**config.mk**
```make
export PLATFORM = asap7
export DESIGN_NAME = led_pattern_seq_flat
export DESIGN_NICKNAME = d
export VERILOG_FILES = /design/src/rtl/led_pattern_seq_if.sv /design/src/rtl/led_pattern_seq.sv /design/src/flat_wrapper.sv
export SDC_FILE = /design/constraint.sdc
export NUM_CORES = 1
export LEC_CHECK = 0
export ABC_AREA = 1
export BUFFER_PORTS_ARGS = -buffer_cell BUFx3_ASAP7_75t_R
export CAP_MARGIN = 20
export CORE_UTILIZATION = 40
export CORNER = TC
export DETAILED_ROUTE_END_ITERATION = 10
export PLACE_DENSITY_LB_ADDON = 0.08
export SLEW_MARGIN = 15
export SYNTH_ARGS = -nofsm -noshare
export SYNTH_HDL_FRONTEND = slang
export SYNTH_SLANG_ARGS = --single-unit
```
**constraint.sdc**
```tcl
# times in ps, capacitances in fF
create_clock -name clk -period 670 [get_ports clk]
set_clock_uncertainty 10 [all_clocks]
set_input_delay 67 -clock clk [delete_from_list [all_inputs] [get_ports clk]]
set_output_delay 67 -clock clk [all_outputs]
set_load 3 [all_outputs]
```
**src/rtl/led_pattern_seq_if.sv**
```systemverilog
// ---------------------------------------------------------------------------
// led_pattern_seq_if
//   Bundles the control and LED signals of the LED pattern sequencer.
//
//   Signals
//     mode    2      pattern select: 0=walk, 1=count, 2=blink, 3=bounce
//     pause   1      1 = freeze the prescaler (no step, no LED change)
//     tick_o  1      one-cycle strobe while a freshly stepped LED value is shown
//     led     LED_W  registered LED pattern, bit 0 = rightmost LED
//     dbg_dir 1      bounce direction state (0=UP, 1=DOWN), observation only
//
//   Handshake: there is no valid/ready pair. mode/pause are level inputs
//   sampled on every clk edge; tick_o is a pure strobe with no backpressure,
//   and led is valid on every cycle (tick_o only flags that it just changed).
//
//   Modports
//     master : the controller side (drives mode/pause, observes outputs)
//     slave  : the sequencer side (led_pattern_seq)
// ---------------------------------------------------------------------------
interface led_pattern_seq_if #(
    parameter int LED_W = 5
);
    logic [1:0]       mode;
    logic             pause;
    logic             tick_o;
    logic [LED_W-1:0] led;
    logic             dbg_dir;

    modport master (
        output mode,
        output pause,
        input  tick_o,
        input  led,
        input  dbg_dir
    );

    modport slave (
        input  mode,
        input  pause,
        output tick_o,
        output led,
        output dbg_dir
    );
endinterface

```
**src/rtl/led_pattern_seq.sv**
```systemverilog
// ---------------------------------------------------------------------------
// led_pattern_seq
//   Timed LED pattern sequencer. A prescaler divides clk down to a step tick;
//   on each step the LED register advances one step of the selected pattern
//   (walking one, binary count, blink, bounce). A change of mode is applied
//   as a load of that pattern's initial value on the next step.
//
//   Parameters
//     DIV    clk cycles per pattern step (>= 1)
//     LED_W  LED bus width (>= 2)
//
//   Ports
//     clk   system clock
//     rst   asynchronous, active-high reset
//     bus   led_pattern_seq_if.slave : mode, pause in; tick_o, led, dbg_dir out
// ---------------------------------------------------------------------------
module led_pattern_seq #(
    parameter int DIV   = 25_000_000,
    parameter int LED_W = 5
) (
    input  logic               clk,
    input  logic               rst,
    led_pattern_seq_if.slave   bus
);
    localparam int CW = (DIV > 1) ? $clog2(DIV) : 1;
    localparam logic [CW-1:0] CNT_LAST = CW'(DIV - 1);

    localparam logic [1:0] M_WALK   = 2'd0;
    localparam logic [1:0] M_COUNT  = 2'd1;
    localparam logic [1:0] M_BLINK  = 2'd2;
    localparam logic [1:0] M_BOUNCE = 2'd3;

    typedef enum logic {
        UP   = 1'b0,
        DOWN = 1'b1
    } dir_t;

    logic [CW-1:0]    cnt;
    logic [1:0]       mode_q;
    dir_t             dir;
    logic [LED_W-1:0] led_r;
    logic             tick_r;

    // Shifted versions of the current pattern, used by the bounce mode so
    // the direction flip can look at the value being loaded.
    logic [LED_W-1:0] led_up;
    logic [LED_W-1:0] led_dn;

    always_comb begin
        led_up = led_r << 1;
        led_dn = led_r >> 1;
    end

    // Initial value of each pattern, loaded on the first step after a mode change.
    function automatic logic [LED_W-1:0] init_of(input logic [1:0] m);
        logic [LED_W-1:0] v;
        v = '0;
        if (m == M_WALK || m == M_BOUNCE) begin
            v = LED_W'(1);
        end
        return v;
    endfunction

    always_ff @(posedge clk or posedge rst) begin
        if (rst) begin
            cnt    <= '0;
            mode_q <= M_WALK;
            dir    <= UP;
            led_r  <= LED_W'(1);
            tick_r <= 1'b0;
        end else begin
            tick_r <= 1'b0;
            if (!bus.pause) begin
                if (cnt == CNT_LAST) begin
                    cnt    <= '0;
                    tick_r <= 1'b1;
                    if (bus.mode != mode_q) begin
                        // Mode change: load only, no advance on this step.
                        mode_q <= bus.mode;
                        dir    <= UP;
                        led_r  <= init_of(bus.mode);
                    end else begin
                        case (mode_q)
                            M_WALK:  led_r <= {led_r[LED_W-2:0], led_r[LED_W-1]};
                            M_COUNT: led_r <= led_r + LED_W'(1);
                            M_BLINK: led_r <= ~led_r;
                            default: begin
                                // Flip direction as soon as an end position is
                                // reached so that end is shown exactly once.
                                if (dir == UP) begin
                                    led_r <= led_up;
                                    if (led_up[LED_W-1]) dir <= DOWN;
                                end else begin
                                    led_r <= led_dn;
                                    if (led_dn[0]) dir <= UP;
                                end
                            end
                        endcase
                    end
                end else begin
                    cnt <= cnt + CW'(1);
                end
            end
        end
    end

    assign bus.led     = led_r;
    assign bus.tick_o  = tick_r;
    assign bus.dbg_dir = dir;
endmodule
```
**src/flat_wrapper.sv**
```systemverilog
// flat-port wrapper written by rule: the top's interface ports become plain ports
module led_pattern_seq_flat 
#(
    parameter int DIV   = 25_000_000,
    parameter int LED_W = 5
)
  (clk, rst, bus_mode, bus_pause, bus_tick_o, bus_led, bus_dbg_dir);
  led_pattern_seq_if #(.LED_W(LED_W)) bus_i ();
  input  logic clk;
  input  logic rst;
  input wire logic [$bits(bus_i.mode)-1:0] bus_mode;
  input wire logic [$bits(bus_i.pause)-1:0] bus_pause;
  output wire logic [$bits(bus_i.tick_o)-1:0] bus_tick_o;
  output wire logic [$bits(bus_i.led)-1:0] bus_led;
  output wire logic [$bits(bus_i.dbg_dir)-1:0] bus_dbg_dir;
  assign bus_i.mode = bus_mode;
  assign bus_i.pause = bus_pause;
  assign bus_tick_o = bus_i.tick_o;
  assign bus_led = bus_i.led;
  assign bus_dbg_dir = bus_i.dbg_dir;
  led_pattern_seq #(.DIV(DIV), .LED_W(LED_W)) u_core (.clk(clk), .rst(rst), .bus(bus_i));
endmodule
```
==> results_dict.tcl, run 1 <==
set metrics [dict create \
    diodes 0 \
    vias 2049 \
    synthFlopType "DFFASRHQNx1" \
    wl_um 537 \
    cts_buffers 5 \
    slowest_stage "DFFASRHQNx1" \
    cts_tree "done" \
    min_from "bus_mode[0]" \
    hold_path_depth 2 \
    grt_usage_pct 5.77 \
    hold_class "primary input to register" \
    worst_pin_slew_ps 119 \
    drv_slew 0 \
    outcome "finished, final reports clean" \
    ys_warn_count 1 \
    grt_pass1_vias 1945 \
    gp_congestion 0.508 \
    required_ps 707 \
    cp_top_family "simple AND/OR/NAND/NOR gates" \
    worstPathCellList "NOR2x2 -> NAND2x2 -> NOR2x2 -> INVx3 -> NOR2x2 -> NAND2x2 -> INVx6 -> NAND2x2 -> OAI21x1" \
    async_reset_ff_share_pct 100 \
    cp_num_buf_inv 2 \
    setup_violations 0 \
    nets 298 \
    slew_headroom_pct 62.7 \
    firstDrtPassIters 3 \
    worst_setup_path_end_kind "register" \
    period_needed_ps 317 \
    clk_path_buf_depth 2 \
    cts_root_buf "BUFx2" \
    power_leakage_nw 29.0 \
    reg2reg_depth 9 \
    cts_setup_buffers 0 \
    rr_startpoint "u_core.cnt[0]" \
    power_mw 0.138 \
    synth_area_um2 33.1 \
    final_cell_mix "INVx1 (37), DFFASRHQNx1 (34), TIEHIx1 (34)" \
    wl_per_cell_um 1.49 \
    core_area_um2 80.4 \
    start_kind "register" \
    fillerInstances 432 \
    post-route-period-util_pct 47.3 \
    layout_commonest_cell "INVx1" \
    overflow 0 \
    avgSynthCellArea_um2 0.134 \
    die_w_um 11.1 \
    ys_types 27 \
    path_clk_slew_ps 33 \
    crit_type "register to register" \
    die_height_um 11.1 \
    hold_viol 0 \
    ys_seq_area_share_pct 39.0 \
    clkSinkCount 34 \
    hpwl_um 407 \
    p_per_area_nw_per_um2 3650 \
    pin_count 12 \
    ant_nets 0 \
    clock_latency_ps 52 \
    cts-hold-fix-buffers 0 \
    grt_pass1_wl_um 919 \
    portBuffers 11 \
    fin_setup_tns_ps 0 \
    area_growth_pct 14.2 \
    slowest_delay_ps 79 \
    drt-vias-per-instance 5.69 \
    ctsResizeCount 0 \
    synth-seq-cells 34 \
    dieArea_um2 123 \
    drc 0 \
    rsz0062_at_grt "false" \
    vdd_ir_drop_max_v 0.00105 \
    multi_input_area_um2 17.8 \
    min_to "u_core.mode_q[0]" \
    grt_start_max_net_pins 35 \
    post-route-util_pct 47.0 \
    worst-path-max-fanout 19 \
    synthCells 246 \
    num_rows 33 \
    r2r_slack_ps 353 \
    crit_arrival_ps 354 \
    fmax_mhz 3160 \
    drive_gt1_share_pct 22.4 \
    regArea_um2 12.9 \
    h-tree-depth 2 \
    r2r_end "u_core.bus.dbg_dir" \
    initial_core_util_pct 41.2 \
    max-cap-violations 0 \
    drt_iter0_markers 30 \
]
==> sequential cells by signal, indices dropped and copies added (netlist names) <==
signal              count
u_core.bus.dbg_dir      1
u_core.bus.led          5
u_core.bus.tick_o       1
u_core.cnt             25
u_core.mode_q           2
==> per-layer routing <==
metal  global-route usage (%)  routed length, um
M7                          0                  0
M6                          0                  0
M5                       1.33                 10
M4                       1.77                 27
M3                       11.3                256
M2                       13.7                242
==> Yosys cell counts, types with 2 or more instances <==
library cell | count | area share (%)
XNOR2x2 | 3 | 1.5
AND3x1 | 14 | 3.7
NOR3x1 | 7 | 3.4
NOR2x1 | 27 | 7.1
OAI21x1 | 14 | 4.9
AND2x2 | 13 | 3.4
AOI21x1 | 10 | 3.5
DFFASRHQNx1 | 34 | 39
INVx1 | 37 | 4.9
NAND2x1 | 32 | 8.5
OR3x1 | 8 | 2.1
XOR2x2 | 11 | 5.3
NOR2x2 | 4 | 1.8
OA21x2 | 7 | 2.2
NAND2x2 | 3 | 1.3
NAND3x1 | 4 | 1.9
AO21x1 | 4 | 1.1
BUFx2 | 4 | 0.88
OR2x2 | 2 | 0.53
==> worst register-to-register path: stages (launching register included) <==
cell and delay (ps):
DFFASRHQNx1 79, NOR2x2 21, NAND2x2 20, NOR2x2 25, INVx3 17, NOR2x2 14
NAND2x2 55, INVx6 28, NAND2x2 29, OAI21x1 14
==> logic make-up (layout without fill, tap and decap cells) <==
kind of cell	count (synthesis)	after routing	synth area share, %
simple gates	117	117	34.7
buf+inv	44	59	7.14
compound gates	36	36	12.2
flops	34	34	39.0
xor+xnor	14	14	6.79
other cells	1	34	0.132
==> how the worst max path moves through the flow <==
stage / depth (start not counted) / slack (ps) / start / to
3_3_place_gp: 8 / 356 / u_core.cnt[0] / u_core.cnt[18]
2_1_floorplan: 9 / 381 / u_core.cnt[0] / u_core.cnt[21]
4_1_cts: 9 / 351 / u_core.cnt[2] / u_core.bus.dbg_dir
6_report: 9 / 353 / u_core.cnt[0] / u_core.bus.dbg_dir
5_1_grt: 9 / 337 / u_core.cnt[0] / u_core.bus.led[2]
3_5_place_dp: 8 / 353 / u_core.cnt[2] / u_core.cnt[18]
==> cell type report <==
cell class | instances | share of cell area (%)
multi-input combinational | 167 | 47.1
tie | 34 | 3.94
timing repair buffer | 12 | 2.78
inverter | 39 | 4.79
tap | 66 | 5.10
sequential | 34 | 34.1
clock buffer | 8 | 2.16
==> through the flow <==
step	instances	instance area, um2	worst slack [ps]	hold slack (ps)
2_1_floorplan	279	34.5	381	44.7
3_3_place_gp	352	36.9	356	46.0
3_5_place_dp	352	36.9	353	46.6
4_1_cts	360	37.7	351	22.9
5_1_grt	360	37.7	337	20.0
6_report	360	37.7	353	24.4
==> report_power, final <==
part | leakage (nW) | switching (mW) | internal, mW
registers | 5.75 | 0.00913 | 0.0551
clock network | 0.955 | 0.0204 | 0.0202
logic | 22.3 | 0.0168 | 0.0162
total | 29.0 | 0.0463 | 0.0915
(Power assumes the default switching activity.)
==> run 2: changes to the inputs <==
==> constraint.sdc (replaced) <==
# times in ps, capacitances in fF
create_clock -name clk -period 301 [get_ports clk]
set_clock_uncertainty 10 [all_clocks]
set_input_delay 30.1 -clock clk [delete_from_list [all_inputs] [get_ports clk]]
set_output_delay 30.1 -clock clk [all_outputs]
set_load 3 [all_outputs]
==> results_dict.tcl, run 2 (same netlist as run 1, synthesis figures left out) <==
set metrics [dict create \
    setup_violations 0 \
    die_w_um 11.1 \
    portBuffers 11 \
    cts_root_buf "BUFx2" \
    overflow 0 \
    period_needed_ps 287 \
    drive_gt1_share_pct 26.7 \
    gp_congestion 0.544 \
    clkSinkCount 34 \
    drt-m2-wl_um 231 \
    outcome "finished, final reports clean" \
    h-tree-depth 2 \
    path_common_cell "NAND2x1" \
    crit_arrival_ps 311 \
    hold_viol 0 \
    worst_setup_path_end_kind "register" \
    dieArea_um2 123 \
    largest_register "u_core.cnt" \
    final-instance-count-excl-fill 377 \
    clock_latency_ps 53 \
    slew_headroom_pct 54.9 \
    cts_buffers 5 \
    layout_commonest_cell "INVx1" \
    drt-vias-per-instance 5.65 \
    ctsResizeCount 0 \
    grt_pass1_wl_um 914 \
    cts_tree "done" \
    fmax_mhz 3490 \
    power_mw 0.295 \
    m3_wirelength_um 273 \
    slowest_stage "DFFASRHQNx1" \
    max-cap-violations 0 \
    core_area_um2 80.4 \
    worstPathCellList "NAND2x1 -> NOR3x1 -> NAND2x1 -> NOR2x2 -> NAND2x2 -> BUFx6f -> NAND2x1 -> OAI21x1" \
    pin_count 12 \
    dp_cells 365 \
    ant_nets 0 \
    wl_per_cell_um 1.43 \
    cp_top_family "simple AND/OR/NAND/NOR gates" \
    cp_num_buf_inv 1 \
    path_clk_slew_ps 35 \
    largest_reg_flops 25 \
    p_per_area_nw_per_um2 7540 \
    power_leakage_nw 31.7 \
    grt_usage_pct 5.73 \
    final_cell_mix "INVx1 (37), DFFASRHQNx1 (34), TIEHIx1 (34)" \
    fin_setup_tns_ps 0 \
    area_growth_pct 18.2 \
    die_height_um 11.1 \
    vias 2129 \
    clk_path_buf_depth 2 \
    grt_start_max_net_pins 19 \
    start_kind "register" \
    fillerInstances 471 \
    worst-path-max-fanout 10 \
    slowest_delay_ps 78 \
    nets 315 \
    rsz0062_at_grt "false" \
    hold_class "primary input to register" \
    wl_um 539 \
    vdd_ir_drop_max_v 0.00259 \
    required_ps 325 \
    post-route-period-util_pct 95.3 \
    firstDrtPassIters 3 \
    crit_type "register to register" \
    dr_wl_m4_um 26 \
    grt_pass1_vias 1973 \
    top_layer "M5" \
    worst_pin_slew_ps 144 \
    drc 0 \
    drt_iter0_markers 13 \
    diodes 0 \
    hpwl_um 432 \
    drv_slew 0 \
    num_rows 33 \
    initial_core_util_pct 41.2 \
]
[run 2: cell types whose count changed in the layout (fill, tap and decap cells not counted), sizes merged]
cell	before	now
INV	39	42
BUF	20	34
[run 2: worst reg2reg max path, stage by stage, from the launching register on]
cell,delay [ps]
DFFASRHQNx1,78
NAND2x1,26
NOR3x1,16
NAND2x1,22
NOR2x2,15
NAND2x2,38
BUFx6f,37
NAND2x1,15
OAI21x1,10
[run 2: cell type report]
class	count	area, um2	area share [%]
Tie cell	34	1.49	3.80
Sequential cell	34	12.9	33.0
Timing Repair Buffer	29	2.60	6.64
Tap cell	66	1.92	4.92
Clock buffer	5	0.365	0.932
Multi-Input combinational cell	167	17.8	45.5
Inverter	39	1.81	4.63
Clock inverter	3	0.248	0.634
[run 2: repair_timing]
action | in CTS | in global routing
setup endpoints to repair | 0 | 0
hold buffers | 4 | 0
setup buffers | 0 | 0
endpoints found under the hold margin | 19 | 0
[run 2: layer usage]
layer  vias to the layer above  GRT usage, %
M1                         861             -
M2                        1189          13.6
M3                          67          11.5
M4                          12          1.51
M5                           0          1.16
M6                           0             0
M7                           -             0
[run 2: power by group]
group,total [mW],switching [mW],internal [mW]
clock,0.0714,0.0495,0.0219
combinational,0.0830,0.0405,0.0425
sequential,0.140,0.0181,0.122
[run 2: path summary, 6_finish.rpt]
kind                                from                 to  slack, ps  cells past startpoint
max                        u_core.cnt[7]  u_core.bus.led[3]         14                      8
min                          bus_mode[1]   u_core.mode_q[1]          4                      3
max reg2reg                u_core.cnt[7]  u_core.bus.led[3]         14                      8
min reg2reg                u_core.cnt[5]      u_core.cnt[5]         46                      1
max in group asynchronous            rst     u_core.cnt[23]        185                      4
min in group asynchronous            rst      u_core.cnt[1]         10                      3
[run 2: metrics by stage]
stage	util [%]	hold WS (ps)	worst slack, ps	instance area (um2)
final	48.6	3.72	14.2	39.1
after global routing	48.6	0.0490	1.13	39.1
after CTS	48.6	1.26	12.4	39.1
after detailed placement	47.5	47.8	14.7	38.2
after global placement	47.5	47.5	16.9	38.2
after floorplan	-	30.8	12.5	34.5
==> run 3: changes to the inputs <==
--- a/config.mk
+++ b/config.mk
@@ -8,6 +8,8 @@
 export ABC_AREA = 1
 export BUFFER_PORTS_ARGS = -buffer_cell BUFx3_ASAP7_75t_R
 export CAP_MARGIN = 20
+export CELL_PAD_IN_SITES_DETAIL_PLACEMENT = 2
+export CELL_PAD_IN_SITES_GLOBAL_PLACEMENT = 2
 export CORE_UTILIZATION = 40
 export CORNER = TC
 export DETAILED_ROUTE_END_ITERATION = 10
==> results_dict.tcl, run 3 (same netlist as run 1, synthesis figures left out) <==
set metrics [dict create \
    dp_cells 367 \
    combPwrFrac_pct 26.5 \
    p_seq_share_pct 43.9 \
    wl_per_cell_um 1.72 \
    overflow 0 \
    clkSinkCount 34 \
    regArea_um2 12.9 \
    pin_count 12 \
    worst_pin_slew_ps 106 \
    setup_violations 0 \
    required_ps 326 \
    layout_commonest_cell "INVx1" \
    post-route-util_pct 49.1 \
    slowest_stage "DFFASRHQNx1" \
    p_clk_share_pct 29.5 \
    cts_setup_buffers 0 \
    cts_buffers 5 \
    power_leakage_nw 32.4 \
    ctsResizeCount 0 \
    num_rows 33 \
    area_growth_pct 19.3 \
    largest_reg_flops 25 \
    cts_tree "done" \
    vdd_ir_drop_max_v 0.00233 \
    swShare_pct 34.1 \
    internal_power_mw 0.211 \
    worst_slack_ps 15.8 \
    fin_setup_tns_ps 0 \
    dpl-instance-area_um2 38.3 \
    p_switching_mw 0.109 \
    path_common_cell "NOR2x2" \
    path_clk_slew_ps 35 \
    final_cell_mix "INVx1 (37), DFFASRHQNx1 (34), TIEHIx1 (34)" \
    period_needed_ps 285 \
    multi_input_area_um2 17.8 \
    rsz0062_at_grt "false" \
    post-route-period-util_pct 94.7 \
    hold_class "primary input to register" \
    worstPathCellList "NOR2x2 -> NAND2x2 -> NOR2x2 -> INVx3 -> NOR2x2 -> NAND2x2 -> BUFx6f -> OAI21x1 -> OAI21x1" \
    worst-path-max-fanout 11 \
    grt_pass1_wl_um 1080 \
    vias 2126 \
    slew_headroom_pct 66.9 \
    pre_cts_slack_ps 16.1 \
    crit_arrival_ps 311 \
    fmax_mhz 3510 \
    dieArea_um2 123 \
    hold_viol 0 \
    h-tree-depth 2 \
    slowest_delay_ps 75 \
    largest_register "u_core.cnt" \
    gp_congestion 0.510 \
    diodes 0 \
    outcome "finished, final reports clean" \
    nets 317 \
    p_per_area_nw_per_um2 8110 \
    drv_slew 0 \
    worst_setup_path_end_kind "register" \
    portBuffers 11 \
    final-instance-count-excl-fill 379 \
    hold_ws_ps 3.56 \
    grt_start_max_net_pins 35 \
    final_area_um2 39.4 \
    firstDrtPassIters 3 \
    clk_path_buf_depth 2 \
    cts-hold-fix-buffers 4 \
    drc 0 \
    initial_core_util_pct 41.2 \
    wl_um 652 \
    drt_iter0_markers 22 \
    ant_nets 0 \
    max-cap-violations 0 \
    drive_gt1_share_pct 27.2 \
    hpwl_um 523 \
    clock_latency_ps 53 \
    die_w_um 11.1 \
    die_height_um 11.1 \
    drt-vias-per-instance 5.61 \
    grt_pass1_vias 2213 \
    start_kind "register" \
    core_area_um2 80.4 \
    cts_root_buf "BUFx2" \
    grt_usage_pct 7.02 \
    fillerInstances 553 \
    crit_type "register to register" \
    power_mw 0.320 \
]
## run 3: area by class of cell
type	instances	share of cell area, %
Inverter	39	4.58
Tie cell	34	3.77
Clock buffer	7	1.96
Tap cell	66	4.88
Timing Repair Buffer	31	6.88
Clock inverter	1	0.185
Multi-Input combinational cell	167	45.1
Sequential cell	34	32.7
## run 3: power groups by stage
| stage | clock network (mW) | registers [mW] | logic, mW |
|---|---|---|---|
| after floorplan | 0 | 0.145 | 0.0675 |
| after global placement | 0 | 0.144 | 0.0823 |
| after detailed placement | 0 | 0.145 | 0.0843 |
| after CTS | 0.0963 | 0.141 | 0.0857 |
| after global routing | 0.0994 | 0.142 | 0.0895 |
| final | 0.0945 | 0.141 | 0.0848 |
## run 3: per-layer routing
| metal | vias to the layer above | global-route usage, % | wire length [um] |
|---|---|---|---|
| M7 | - | 0 | 0 |
| M6 | 0 | 0 | 0 |
| M5 | 0 | 1.43 | 9 |
| M4 | 11 | 1.64 | 20 |
| M3 | 48 | 14.9 | 338 |
| M2 | 1202 | 15.9 | 284 |
| M1 | 865 | - | - |
## run 3: final timing paths
check / start / endpoint / slack (ps) / cells after the start
max: u_core.cnt[0] / u_core.bus.dbg_dir / 16 / 9
min: bus_mode[1] / u_core.mode_q[1] / 4 / 3
max reg2reg: u_core.cnt[0] / u_core.bus.dbg_dir / 16 / 9
min reg2reg: u_core.cnt[5] / u_core.cnt[5] / 46 / 1
max in group asynchronous: rst / u_core.bus.led[0] / 207 / 4
min in group asynchronous: rst / u_core.cnt[0] / 15 / 4
## run 3: critical path, delay by kind of cell, from the launching register on
family | cells | cell delay (ps)
AND/OR/NAND/NOR | 5 | 110
flip-flops | 1 | 75
buffers and inverters | 2 | 46
AO/OA/AOI/OAI | 2 | 23
